==> config.mk <==
export PLATFORM = ihp-sg13g2
export DESIGN_NAME = fifo_level
export DESIGN_NICKNAME = d
export VERILOG_FILES = /design/src/rtl/fifo_pkg.sv /design/src/rtl/fifo_storage.sv /design/src/rtl/fifo_level.sv
export SDC_FILE = /design/constraint.sdc
export NUM_CORES = 1
export LEC_CHECK = 0
export ABC_CLOCK_PERIOD_IN_PS = 1800
export BUFFER_PORTS_ARGS = -buffer_cell sg13g2_buf_2
export CAP_MARGIN = 20
export CORE_ASPECT_RATIO = 1.5
export CORE_MARGIN = 30
export CORE_UTILIZATION = 50
export CTS_BUF_LIST = sg13g2_buf_8
export DETAILED_ROUTE_END_ITERATION = 6
export PLACE_DENSITY = 0.72
export SYNTH_ARGS = -nofsm -noshare
export SYNTH_HDL_FRONTEND = slang
export SYNTH_SLANG_ARGS = --single-unit
==> constraint.sdc <==
create_clock -name clk -period 1.8 [get_ports clk]
set_clock_uncertainty 0.2 [all_clocks]
set_input_delay 0.18 -clock clk [delete_from_list [all_inputs] [get_ports clk]]
set_output_delay 0.18 -clock clk [all_outputs]
set_load 0.03 [all_outputs]
==> src/rtl/fifo_pkg.sv <==
// Shared sizing helpers and default parameters for the fifo_level FIFO.
// Width functions let non-power-of-two depths size pointers and counters correctly.
package fifo_pkg;

  localparam int DEFAULT_DATA_WIDTH = 32;
  localparam int DEFAULT_FIFO_DEPTH = 8;

  function automatic int cnt_width(input int depth);
    return $clog2(depth + 1);
  endfunction

  function automatic int ptr_width(input int depth);
    return ($clog2(depth) < 1) ? 1 : $clog2(depth);
  endfunction

endpackage

==> src/rtl/fifo_storage.sv <==
// FIFO_DEPTH x DATA_WIDTH register array with a synchronous write port and
// an asynchronous read port; contents are intentionally left unreset.
module fifo_storage #(
  parameter int DATA_WIDTH = 32,
  parameter int FIFO_DEPTH = 8,
  parameter int AW         = 3
) (
  input  logic                  clk,
  input  logic                  we_i,
  input  logic [AW-1:0]         waddr_i,
  input  logic [DATA_WIDTH-1:0] wdata_i,
  input  logic [AW-1:0]         raddr_i,
  output logic [DATA_WIDTH-1:0] rdata_o
);

  logic [DATA_WIDTH-1:0] mem [FIFO_DEPTH];

  always_ff @(posedge clk) begin
    if (we_i) begin
      mem[waddr_i] <= wdata_i;
    end
  end

  assign rdata_o = mem[raddr_i];

endmodule

==> src/rtl/fifo_level.sv <==
// First-word fall-through FIFO with occupancy count, almost-full/empty flags,
// synchronous flush and sticky overflow/underflow error flags.
module fifo_level
  import fifo_pkg::*;
#(
  parameter int DATA_WIDTH = DEFAULT_DATA_WIDTH,
  parameter int FIFO_DEPTH = DEFAULT_FIFO_DEPTH,
  parameter int AF_LEVEL   = FIFO_DEPTH - 1,
  parameter int AE_LEVEL   = 1,
  localparam int CW        = cnt_width(FIFO_DEPTH)
) (
  input  logic                  clk,
  input  logic                  rst_n,
  input  logic                  flush_i,
  input  logic [DATA_WIDTH-1:0] push_data_i,
  input  logic                  push_valid_i,
  output logic                  push_grant_o,
  input  logic                  pop_grant_i,
  output logic [DATA_WIDTH-1:0] pop_data_o,
  output logic                  pop_valid_o,
  output logic [CW-1:0]         count_o,
  output logic                  almost_full_o,
  output logic                  almost_empty_o,
  output logic                  overflow_o,
  output logic                  underflow_o
);

  localparam int PW = ptr_width(FIFO_DEPTH);

  if (AF_LEVEL < 1 || AF_LEVEL > FIFO_DEPTH || AE_LEVEL < 0 || AE_LEVEL > FIFO_DEPTH - 1)
  begin : gen_levelCheck
    $error("fifo_level: AF_LEVEL must be in 1..FIFO_DEPTH and AE_LEVEL in 0..FIFO_DEPTH-1");
  end

  logic [PW-1:0] wrPtr_q, wrPtr_d;
  logic [PW-1:0] rdPtr_q, rdPtr_d;
  logic [CW-1:0] count_q, count_d;
  logic          overflow_q, overflow_d;
  logic          underflow_q, underflow_d;
  logic          full, empty, pushReq, popReq;

  // Explicit wrap so depths that are not a power of two never index past the array.
  function automatic logic [PW-1:0] nextPtr(input logic [PW-1:0] ptr);
    return (ptr == PW'(FIFO_DEPTH - 1)) ? '0 : ptr + PW'(1);
  endfunction

  assign full    = (count_q == CW'(FIFO_DEPTH));
  assign empty   = (count_q == '0);
  assign pushReq = push_valid_i & ~full;
  assign popReq  = pop_grant_i & ~empty;

  always_comb begin
    wrPtr_d     = wrPtr_q;
    rdPtr_d     = rdPtr_q;
    count_d     = count_q;
    overflow_d  = overflow_q;
    underflow_d = underflow_q;
    if (flush_i) begin
      wrPtr_d     = '0;
      rdPtr_d     = '0;
      count_d     = '0;
      overflow_d  = 1'b0;
      underflow_d = 1'b0;
    end else begin
      if (pushReq) wrPtr_d = nextPtr(wrPtr_q);
      if (popReq)  rdPtr_d = nextPtr(rdPtr_q);
      if (pushReq && !popReq) begin
        count_d = count_q + CW'(1);
      end else if (popReq && !pushReq) begin
        count_d = count_q - CW'(1);
      end
      overflow_d  = overflow_q | (push_valid_i & full);
      underflow_d = underflow_q | (pop_grant_i & empty);
    end
  end

  always_ff @(posedge clk or negedge rst_n) begin
    if (!rst_n) begin
      wrPtr_q     <= '0;
      rdPtr_q     <= '0;
      count_q     <= '0;
      overflow_q  <= 1'b0;
      underflow_q <= 1'b0;
    end else begin
      wrPtr_q     <= wrPtr_d;
      rdPtr_q     <= rdPtr_d;
      count_q     <= count_d;
      overflow_q  <= overflow_d;
      underflow_q <= underflow_d;
    end
  end

  fifo_storage #(
    .DATA_WIDTH (DATA_WIDTH),
    .FIFO_DEPTH (FIFO_DEPTH),
    .AW         (PW)
  ) u_storage (
    .clk     (clk),
    .we_i    (pushReq & ~flush_i),
    .waddr_i (wrPtr_q),
    .wdata_i (push_data_i),
    .raddr_i (rdPtr_q),
    .rdata_o (pop_data_o)
  );

  assign push_grant_o   = ~full;
  assign pop_valid_o    = ~empty;
  assign count_o        = count_q;
  assign almost_full_o  = (count_q >= CW'(AF_LEVEL));
  assign almost_empty_o = (count_q <= CW'(AE_LEVEL));
  assign overflow_o     = overflow_q;
  assign underflow_o    = underflow_q;

endmodule
==> flow_summary.yaml, run 1 <==
synthesis:
  syn_area_sq_um: 23200
  ys_ff_latch: 268
  avgSynthCellArea_sq_um: 29.3
  yosys.area.top_type: "dfrbpq_1"
  synth_area_leaders: "dfrbpq_1 (57%), mux2_1 (22%), mux4_1 (11%), buf_8 (2.4%), buf_4 (2.1%)"
  ys_types: 33
  synth_top_area_share: 0.566
  ys_seq_area_frac: 0.566
  syn_inst: 792
  ys_warn_count: 1
timing:
  fin_crit_sh: 0.944
  fin_setup_tns_ps: 0
  rsz0062_at_grt: "false"
  drv_fanout: 0
  tightest_slew_ps: 374
  fin_crit_ps: 1700
  setup_ws_ps: 100
  relSlewSlack: 0.851
  setup_violations: 0
  finalHoldViolations: 0
  fmax_mhz: 588
  slew_viol_final: 0
grt:
  grt_usage: 0.0672
  overflow: 0
  grt_pass1_wl_um: 58300
  grt_pass1_vias: 7835
  antenna_found_initial: 0
  grt_max_degree: 9
die:
  design.core.area_sq_um: 45700
  initial_core_util: 0.508
  tap_cells: 0
  die_w_um: 236
  die-area_sq_um: 76400
  io_pins: 79
  fp.dieH_um: 324
  num_rows: 69
setup_path:
  worstPathMaxFanout: 6
  crit_type: "flip-flop to primary output"
  worstSetupStartpointType: "flip-flop"
  worstSetupEndpointType: "primary output"
  cpPeakStageDelay_ps: 270
  critical_path_buf_inv_count: 2
  cp.required_ps: 1420
  cp_cell_sequence: "buf_2 -> mux4_1 -> mux2_1 -> buf_2"
  critPathArrivalTime_ps: 1320
  path_delay_family: "multiplexers"
  slowest_stage: "mux4_1"
  crit_top_cell: "buf_2"
placement:
  pre_cts_ws_ps: 146
  portBuffers: 78
  hpwlAfterDp_um: 28500
  place.gp.congestion: 0.498
routing:
  drt-initial-drc-count: 242
  metal2_length_um: 22000
  route.metal4.wl_um: 462
  wl_per_cell_um: 31.8
  drt-total-wl_um: 38300
  ant_nets: 0
  num_vias: 6886
  post_drt_via_cell_ratio: 5.72
  drtPass1Iterations: 4
  top_layer: "Metal4"
  drcViolationCount: 0
  wl_metal3_um: 15900
outcome:
  status: "completed"
clock_network:
  cts_sinks: 268
  clkTransAtPathRegs_ps: 30
  cts_root_buf: "buf_8"
  postCtsSetupRepairBufs: 0
  clock_latency_ps: 280
  h-tree-depth: 3
  cts_buffer_depth: 3
  cts_tree: "built"
  cts_made_buffers: 43
layout:
  n_fill_cell: 2181
  drive_above_1_share: 0.159
  finalNetCount: 1236
  fin_util: 0.588
  final_cell_mix: "mux2_1 (284), dfrbpq_1 (266), tiehi (256), buf_2 (105), buf_8 (65)"
  syn_to_final_growth_pct: 15.8
  layout_commonest_cell: "mux2_1"
  n_antenna_cell: 0
power_and_ir_drop:
  p_sw_w: 0.00252
  peakVddDrop_mv: 5.36
  leakage_nw: 1370
  power.share.clock: 0.241
  pwr-share-seq: 0.640
  pwr-share-comb: 0.119
  switching_share: 0.172
  p_per_area_nw_per_um2: 543
  p_int_w: 0.0121
run:
  drv_cap: 0
worst_hold_path:
  hold_class: "primary input to flip-flop"
what timing repair did:
action | in CTS | in global routing
gates resized for setup | 6 | 8
endpoints found under the setup margin | 26 | 20
hold endpoints to repair | 268 | 0
hold buffers | 35 | 0
gates cloned | 0 | 0
final timing paths:
check | endpoint | start | cells after the start | slack (ps)
min | wrPtr_q[1] | push_valid_i | 5 | 30
max in group asynchronous | rdPtr_q[1] | rst_n | 3 | 860
max | pop_data_o[20] | rdPtr_q[2] | 4 | 100
max reg2reg | u_storage.mem[0][21] | count_o[1] | 5 | 150
min reg2reg | underflow_o | underflow_o | 2 | 90
min in group asynchronous | overflow_o | rst_n | 2 | 310
sequential cells by signal, summed over array words and instances, names as in the netlist:
| signal | count |
|---|---|
| wrPtr_q | 3 |
| rdPtr_q | 3 |
| underflow_o | 1 |
| u_storage.mem | 256 |
| overflow_o | 1 |
| count_o | 4 |
tightest hold or removal path, cell delays in order:
cell and delay (ps):
buf_2 70, nand2_1 40, a21oi_1 70, xnor2_1 80, nor2_1 30
kinds of logic (layout without fill, tap and decap cells):
kind of cell	count (synthesis)	in the layout	synth area share
buf+inv	96	253	0.0707
simple gates	53	53	0.0217
mux	352	352	0.331
compound gates	18	18	0.00790
xor+xnor	4	4	0.00250
flops	268	268	0.566
other cells	1	256	0.000313
per-stage QoR:
stage | total power [W] | hold slack [ps] | cell area [sq um] | cells
3_5_place_dp | 0.0111 | 78.7 | 25100 | 1119
6_report | 0.0146 | 29.2 | 26900 | 1204
4_1_cts | 0.0147 | 2.38 | 26800 | 1204
5_1_grt | 0.0150 | 17.2 | 26900 | 1204
3_3_place_gp | 0.0111 | 74.4 | 25100 | 1119
2_1_floorplan | 0.0107 | 77.0 | 25000 | 1047
power groups by stage:
| stage | registers [W] | clock network, W | logic, W |
|---|---|---|---|
| after CTS | 0.00934 | 0.00357 | 0.00177 |
| after global routing | 0.00939 | 0.00376 | 0.00189 |
| after global placement | 0.00941 | 0 | 0.00168 |
| final | 0.00933 | 0.00352 | 0.00174 |
| after floorplan | 0.00930 | 0 | 0.00138 |
| after detailed placement | 0.00942 | 0 | 0.00170 |
per-layer routing:
metal,GRT usage,vias up
Metal1,-,3741
Metal5,0,-
Metal2,0.175,3097
Metal3,0.102,48
Metal4,0,0
Yosys cell counts:
cell / count
mux2_1: 284
dfrbpq_1: 268
mux4_1: 64
buf_4: 33
buf_8: 24
buf_1: 15
nor2_1: 11
buf_2: 10
a21oi_1: 8
buf_16: 8
inv_1: 6
o21ai_1: 6
nand2_1: 5
nand2b_1: 5
nand3_1: 5
nor2b_1: 5
mux2_2: 4
nand3b_1: 4
nor2_2: 4
a221oi_1: 3
nor3_1: 3
xor2_1: 3
and3_1: 2
nand2b_2: 2
or2_1: 2
a21o_1: 1
and2_1: 1
nand2_2: 1
nand4_1: 1
or3_1: 1
or4_1: 1
tiehi: 1
xnor2_1: 1
layout make-up:
| cell class | instances | area, sq um | share of cell area |
|---|---|---|---|
| multi-input cells | 427 | 8420 | 0.313 |
| tie cells | 256 | 1860 | 0.0692 |
| inverters | 6 | 32.7 | 0.00122 |
| clock buffers | 49 | 1160 | 0.0430 |
| clock inverters | 1 | 10.9 | 0.000405 |
| flip-flops and latches | 268 | 13100 | 0.489 |
| repair buffers | 197 | 2260 | 0.0840 |
No activity file was read; power rests on OpenSTA's default activity.
==> inputs of run 2 (changes only) <==
--- a/config.mk
+++ b/config.mk
@@ -14,6 +14,7 @@
 export CTS_BUF_LIST = sg13g2_buf_8
 export DETAILED_ROUTE_END_ITERATION = 6
 export PLACE_DENSITY = 0.72
+export RECOVER_POWER = 25
 export SYNTH_ARGS = -nofsm -noshare
 export SYNTH_HDL_FRONTEND = slang
 export SYNTH_SLANG_ARGS = --single-unit
==> run 2 against run 1 <==
Routed wire length about the same. Fmax decreased by 0.12%. Global-route usage is the same.
==> flow_summary.yaml, run 2 (synthesis gave the netlist of run 1 again) <==
outcome:
  status: "completed"
setup_path:
  cpPeakStageDelay_ps: 270
  cp.required_ps: 1420
  critPathArrivalTime_ps: 1320
  cp_cell_sequence: "buf_2 -> mux4_1 -> mux2_1 -> buf_2"
  crit_type: "flip-flop to primary output"
  worstSetupEndpointType: "primary output"
  crit_top_cell: "buf_2"
  worstSetupStartpointType: "flip-flop"
  slowest_stage: "mux4_1"
  worstPathMaxFanout: 6
clock_network:
  cts_root_buf: "buf_8"
  h-tree-depth: 3
  cts_buffer_depth: 3
  cts_made_buffers: 43
  cts_tree: "built"
  cts_sinks: 268
  clock_latency_ps: 280
  clkTransAtPathRegs_ps: 30
grt:
  grt_usage: 0.0672
  grt_max_degree: 9
  grt_pass1_wl_um: 58300
  grt_pass1_vias: 7835
  overflow: 0
  antenna_found_initial: 0
routing:
  route.metal4.wl_um: 411
  metal2_length_um: 22000
  top_layer: "Metal4"
  post_drt_via_cell_ratio: 5.73
  drt-total-wl_um: 38300
  wl_per_cell_um: 31.8
  drtPass1Iterations: 4
  ant_nets: 0
  drt-initial-drc-count: 269
  wl_metal3_um: 15900
  drcViolationCount: 0
  num_vias: 6902
timing:
  slew_viol_final: 0
  fin_crit_ps: 1700
  setup_violations: 0
  setup_ws_ps: 98.3
  rsz0062_at_grt: "false"
  hold_slack_ps: 18.0
  finalHoldViolations: 0
  tightest_slew_ps: 375
  fmax_mhz: 588
  fin_crit_sh: 0.945
  relSlewSlack: 0.851
  drv_fanout: 0
  fin_setup_tns_ps: 0
layout:
  final_cell_mix: "mux2_1 (284), dfrbpq_1 (266), tiehi (256), buf_2 (86), buf_8 (65)"
  layout_commonest_cell: "mux2_1"
  largest_reg_flops: 256
  n_antenna_cell: 0
  regMostFlops: "u_storage.mem"
  fin_area_sq_um: 26800
  fin_util: 0.587
  drive_above_1_share: 0.141
  finalNetCount: 1236
  syn_to_final_growth_pct: 15.6
die:
  initial_core_util: 0.508
  fp.dieH_um: 324
  die_w_um: 236
  tap_cells: 0
  io_pins: 79
  num_rows: 69
  die-area_sq_um: 76400
  design.core.area_sq_um: 45700
placement:
  hpwlAfterDp_um: 28500
  place.gp.congestion: 0.498
  portBuffers: 78
  pre_cts_ws_ps: 146
  place_area_sq_um: 25100
power_and_ir_drop:
  peakVddDrop_mv: 5.36
  leakage_nw: 1370
  p_per_area_nw_per_um2: 544
run:
  drv_cap: 0
worst_hold_path:
  hold_class: "primary input to flip-flop"
[run 2: cell count changes in the layout (fill, tap and decap cells not counted)]
| cell | previous run | this run |
|---|---|---|
| buf_1 | 33 | 52 |
| buf_2 | 105 | 86 |
| nand2_1 | 5 | 6 |
| nand2_2 | 1 | 0 |
| nand2b_1 | 5 | 6 |
| nand2b_2 | 2 | 1 |
| nor2_1 | 11 | 12 |
| nor2_2 | 4 | 3 |
[run 2: stage by stage]
stage                     instances  power [W]
final                          1204     0.0146
after global routing           1204     0.0150
after CTS                      1204     0.0147
after detailed placement       1119     0.0111
after global placement         1119     0.0111
after floorplan                1047     0.0107
[run 2: worst paths after layout]
check / start / endpoint / slack (ps) / cells past startpoint
max reg2reg: count_o[1] / u_storage.mem[2][11] / 130 / 5
min in group asynchronous: rst_n / overflow_o / 400 / 2
min: push_valid_i / wrPtr_q[1] / 20 / 5
max in group asynchronous: rst_n / rdPtr_q[1] / 770 / 3
min reg2reg: underflow_o / underflow_o / 90 / 2
max: rdPtr_q[2] / pop_data_o[20] / 100 / 4
[run 2: metal layers]
metal	vias up	global-route usage
Metal2	3109	0.175
Metal5	-	0
Metal3	52	0.102
Metal4	0	0
Metal1	3741	-
[run 2: repair_timing]
| action | CTS | global route |
|---|---|---|
| hold buffers | 35 | 0 |
| pin swaps | 0 | 0 |
| gates resized for setup | 6 | 8 |
| cloned | 0 | 0 |
| setup buffers | 0 | 0 |
| endpoints found under the hold margin | 268 | 0 |
| endpoints found under the setup margin | 26 | 20 |
[run 2: layout make-up]
class	count	area [sq um]
inverter	6	32.7
sequential	268	13100
clock inverter	1	10.9
fill	2190	18900
timing repair buffer	197	2220
clock buffer	49	1160
tie	256	1860
multi-input combinational	427	8400
[run 2: power breakdown]
| group | switching (W) | internal, W | total, W |
|---|---|---|---|
| Sequential | 0.000272 | 0.00906 | 0.00933 |
| Combinational | 0.000732 | 0.00100 | 0.00173 |
| Clock | 0.00151 | 0.00201 | 0.00352 |
| Total | 0.00251 | 0.0121 | 0.0146 |
[run 2: worst max-delay path: cells and delay by family, from the launching register on]
kind,cells,cell delay [ps]
buffers and inverters,2,340
DFF,1,260
muxes,2,440
==> inputs of run 3 (changes only) <==
--- a/config.mk
+++ b/config.mk
@@ -10,10 +10,10 @@
 export CAP_MARGIN = 20
 export CORE_ASPECT_RATIO = 1.5
 export CORE_MARGIN = 30
-export CORE_UTILIZATION = 50
+export CORE_UTILIZATION = 61
 export CTS_BUF_LIST = sg13g2_buf_8
 export DETAILED_ROUTE_END_ITERATION = 6
-export PLACE_DENSITY = 0.72
+export PLACE_DENSITY = 0.85
 export RECOVER_POWER = 25
 export SYNTH_ARGS = -nofsm -noshare
 export SYNTH_HDL_FRONTEND = slang
==> run 3 against run 2 <==
Clock-buffer cell count did not move. Utilization rose by 12 points. Fmax barely moved. Worst hold slack improved by 24 ps. Flip-flop and latch count did not move. Via count rose by 1.9%. Final cell count did not move. Clock power fell by 1%. Register-to-register slack barely moved. Cell area fell by 0.23%. Worst setup slack barely moved. First-iteration DRC count rose by 20%.
==> flow_summary.yaml, run 3 (synthesis gave the netlist of run 1 again) <==
placement:
  hpwlAfterDp_um: 27700
  pre_cts_ws_ps: 184
  place.gp.congestion: 0.489
  place_area_sq_um: 24900
  portBuffers: 78
grt:
  busiest_layer: "Metal2"
  grt_pass1_vias: 7846
  antenna_found_initial: 0
  grt_util_metal4: 0.000532
  grt_max_degree: 9
  use_metal2: 0.200
  grt_usage: 0.0761
  grt_pass1_wl_um: 57800
  overflow: 0
  grt_use_metal3: 0.113
timing:
  relSlewSlack: 0.869
  fin_setup_tns_ps: 0
  fmax_mhz: 588
  rsz0062_at_grt: "false"
  slew_viol_final: 0
  setup_violations: 0
  drv_fanout: 0
  tightest_slew_ps: 329
  fin_crit_sh: 0.945
  fin_crit_ps: 1700
  finalHoldViolations: 0
  setup_ws_ps: 98.5
clock_network:
  cts_sinks: 268
  postCtsSetupRepairBufs: 0
  cts_made_buffers: 43
  clkTransAtPathRegs_ps: 30
  cts_buffer_depth: 3
  cts_tree: "built"
  h-tree-depth: 3
  clock_latency_ps: 280
  cts_root_buf: "buf_8"
layout:
  layout_commonest_cell: "mux2_1"
  finalNetCount: 1236
  n_antenna_cell: 0
  drive_above_1_share: 0.141
  largest_reg_flops: 256
  regMostFlops: "u_storage.mem"
  syn_to_final_growth_pct: 15.4
  final_cell_mix: "mux2_1 (284), dfrbpq_1 (266), tiehi (256), buf_2 (86), mux4_1 (64)"
  fin_area_sq_um: 26800
  n_fill_cell: 1501
setup_path:
  cp_num_cells: 5
  critical_path_buf_inv_count: 3
  timing.reg2reg.setup_slack_ps: 130
  ff2ff_path_depth: 5
  critPathArrivalTime_ps: 1320
  slowest_stage: "mux4_1"
  endpoint: "pop_data_o[1]"
  crit_type: "flip-flop to primary output"
  path_delay_family: "buffers and inverters"
  worstSetupStartpointType: "flip-flop"
  worstPathMaxFanout: 8
  cp.required_ps: 1420
  cp_cell_sequence: "buf_8 -> buf_1 -> mux4_1 -> mux2_1 -> buf_2"
  cpPeakStageDelay_ps: 260
  worstSetupEndpointType: "primary output"
  r2r-end: "u_storage.mem[2][29]"
  startpoint: "rdPtr_q[2]"
  worstReg2RegStart: "count_o[1]"
die:
  fp.dieH_um: 299
  tap_cells: 0
  die_w_um: 219
  initial_core_util: 0.613
  design.core.area_sq_um: 37800
  io_pins: 79
  num_rows: 63
  die-area_sq_um: 65500
routing:
  drt-initial-drc-count: 323
  ant_nets: 0
  wl_per_cell_um: 31.1
  route.metal4.wl_um: 584
  num_vias: 7031
  metal2_length_um: 21300
  post_drt_via_cell_ratio: 5.84
  drtPass1Iterations: 4
  drt-total-wl_um: 37500
  wl_metal3_um: 15600
  drcViolationCount: 0
outcome:
  status: "completed"
power_and_ir_drop:
  leakage_nw: 895
  peakVddDrop_mv: 8.50
  p_per_area_nw_per_um2: 545
worst_hold_path:
  hold_class: "primary input to flip-flop"
run:
  drv_cap: 0
-- run 3: changes by cell type in the layout (fill, tap and decap cells not counted) --
cell / delta
nand2_1: -1
nor2_1: -1
nor2_2: +1
buf_1: +2
nand2_2: +1
buf_8: -6
buf_4: +4
-- run 3: routing by layer --
layer / vias to the layer above / part of all wire
Metal1: 3732 / -
Metal2: 3215 / 0.57
Metal3: 84 / 0.42
Metal4: 0 / 0.016
Metal5: - / 0
-- run 3: through the flow --
step	hold WS [ps]	total power [W]	util	std cells
floorplan	77.0	0.0107	-	1047
global placement	70.9	0.0111	0.659	1119
detailed placement	79.9	0.0111	0.659	1119
CTS	16.9	0.0146	0.706	1204
global route	33.1	0.0150	0.707	1204
finish	41.6	0.0146	0.707	1204
-- run 3: tightest hold or removal path, stage by stage --
cell and delay (ps):
buf_2 70, nand2_1 40, a21oi_1 70, xnor2_1 90, nor2_1 30
-- run 3: power breakdown --
part	switching (W)	internal (W)
clock network	0.00148	0.00201
registers	0.000282	0.00906
logic	0.000746	0.00100
-- run 3: worst min-delay path by stage --
stage	start	to	slack, ps	cells past startpoint
final	push_valid_i	wrPtr_q[1]	40	5
after global routing	push_valid_i	wrPtr_q[1]	30	5
after detailed placement	overflow_o	overflow_o	80	2
after floorplan	rst_n	count_o[0]	80	0
after global placement	underflow_o	underflow_o	70	2
after CTS	push_valid_i	overflow_o	20	4
-- run 3: layout make-up --
cell class / instances / area [sq um] / area share
repair buffers: 197 / 2150 / 0.0805
inverters: 6 / 32.7 / 0.00122
multi-input cells: 427 / 8410 / 0.314
tie cells: 256 / 1860 / 0.0694
clock inverters: 1 / 10.9 / 0.000407
clock buffers: 49 / 1160 / 0.0432
flip-flops and latches: 268 / 13100 / 0.491
-- run 3: what timing repair did --
action,in CTS,in global routing
endpoints found under the setup margin,17,30
hold endpoints to repair,266,0
resized for setup,7,14
hold buffers,35,0
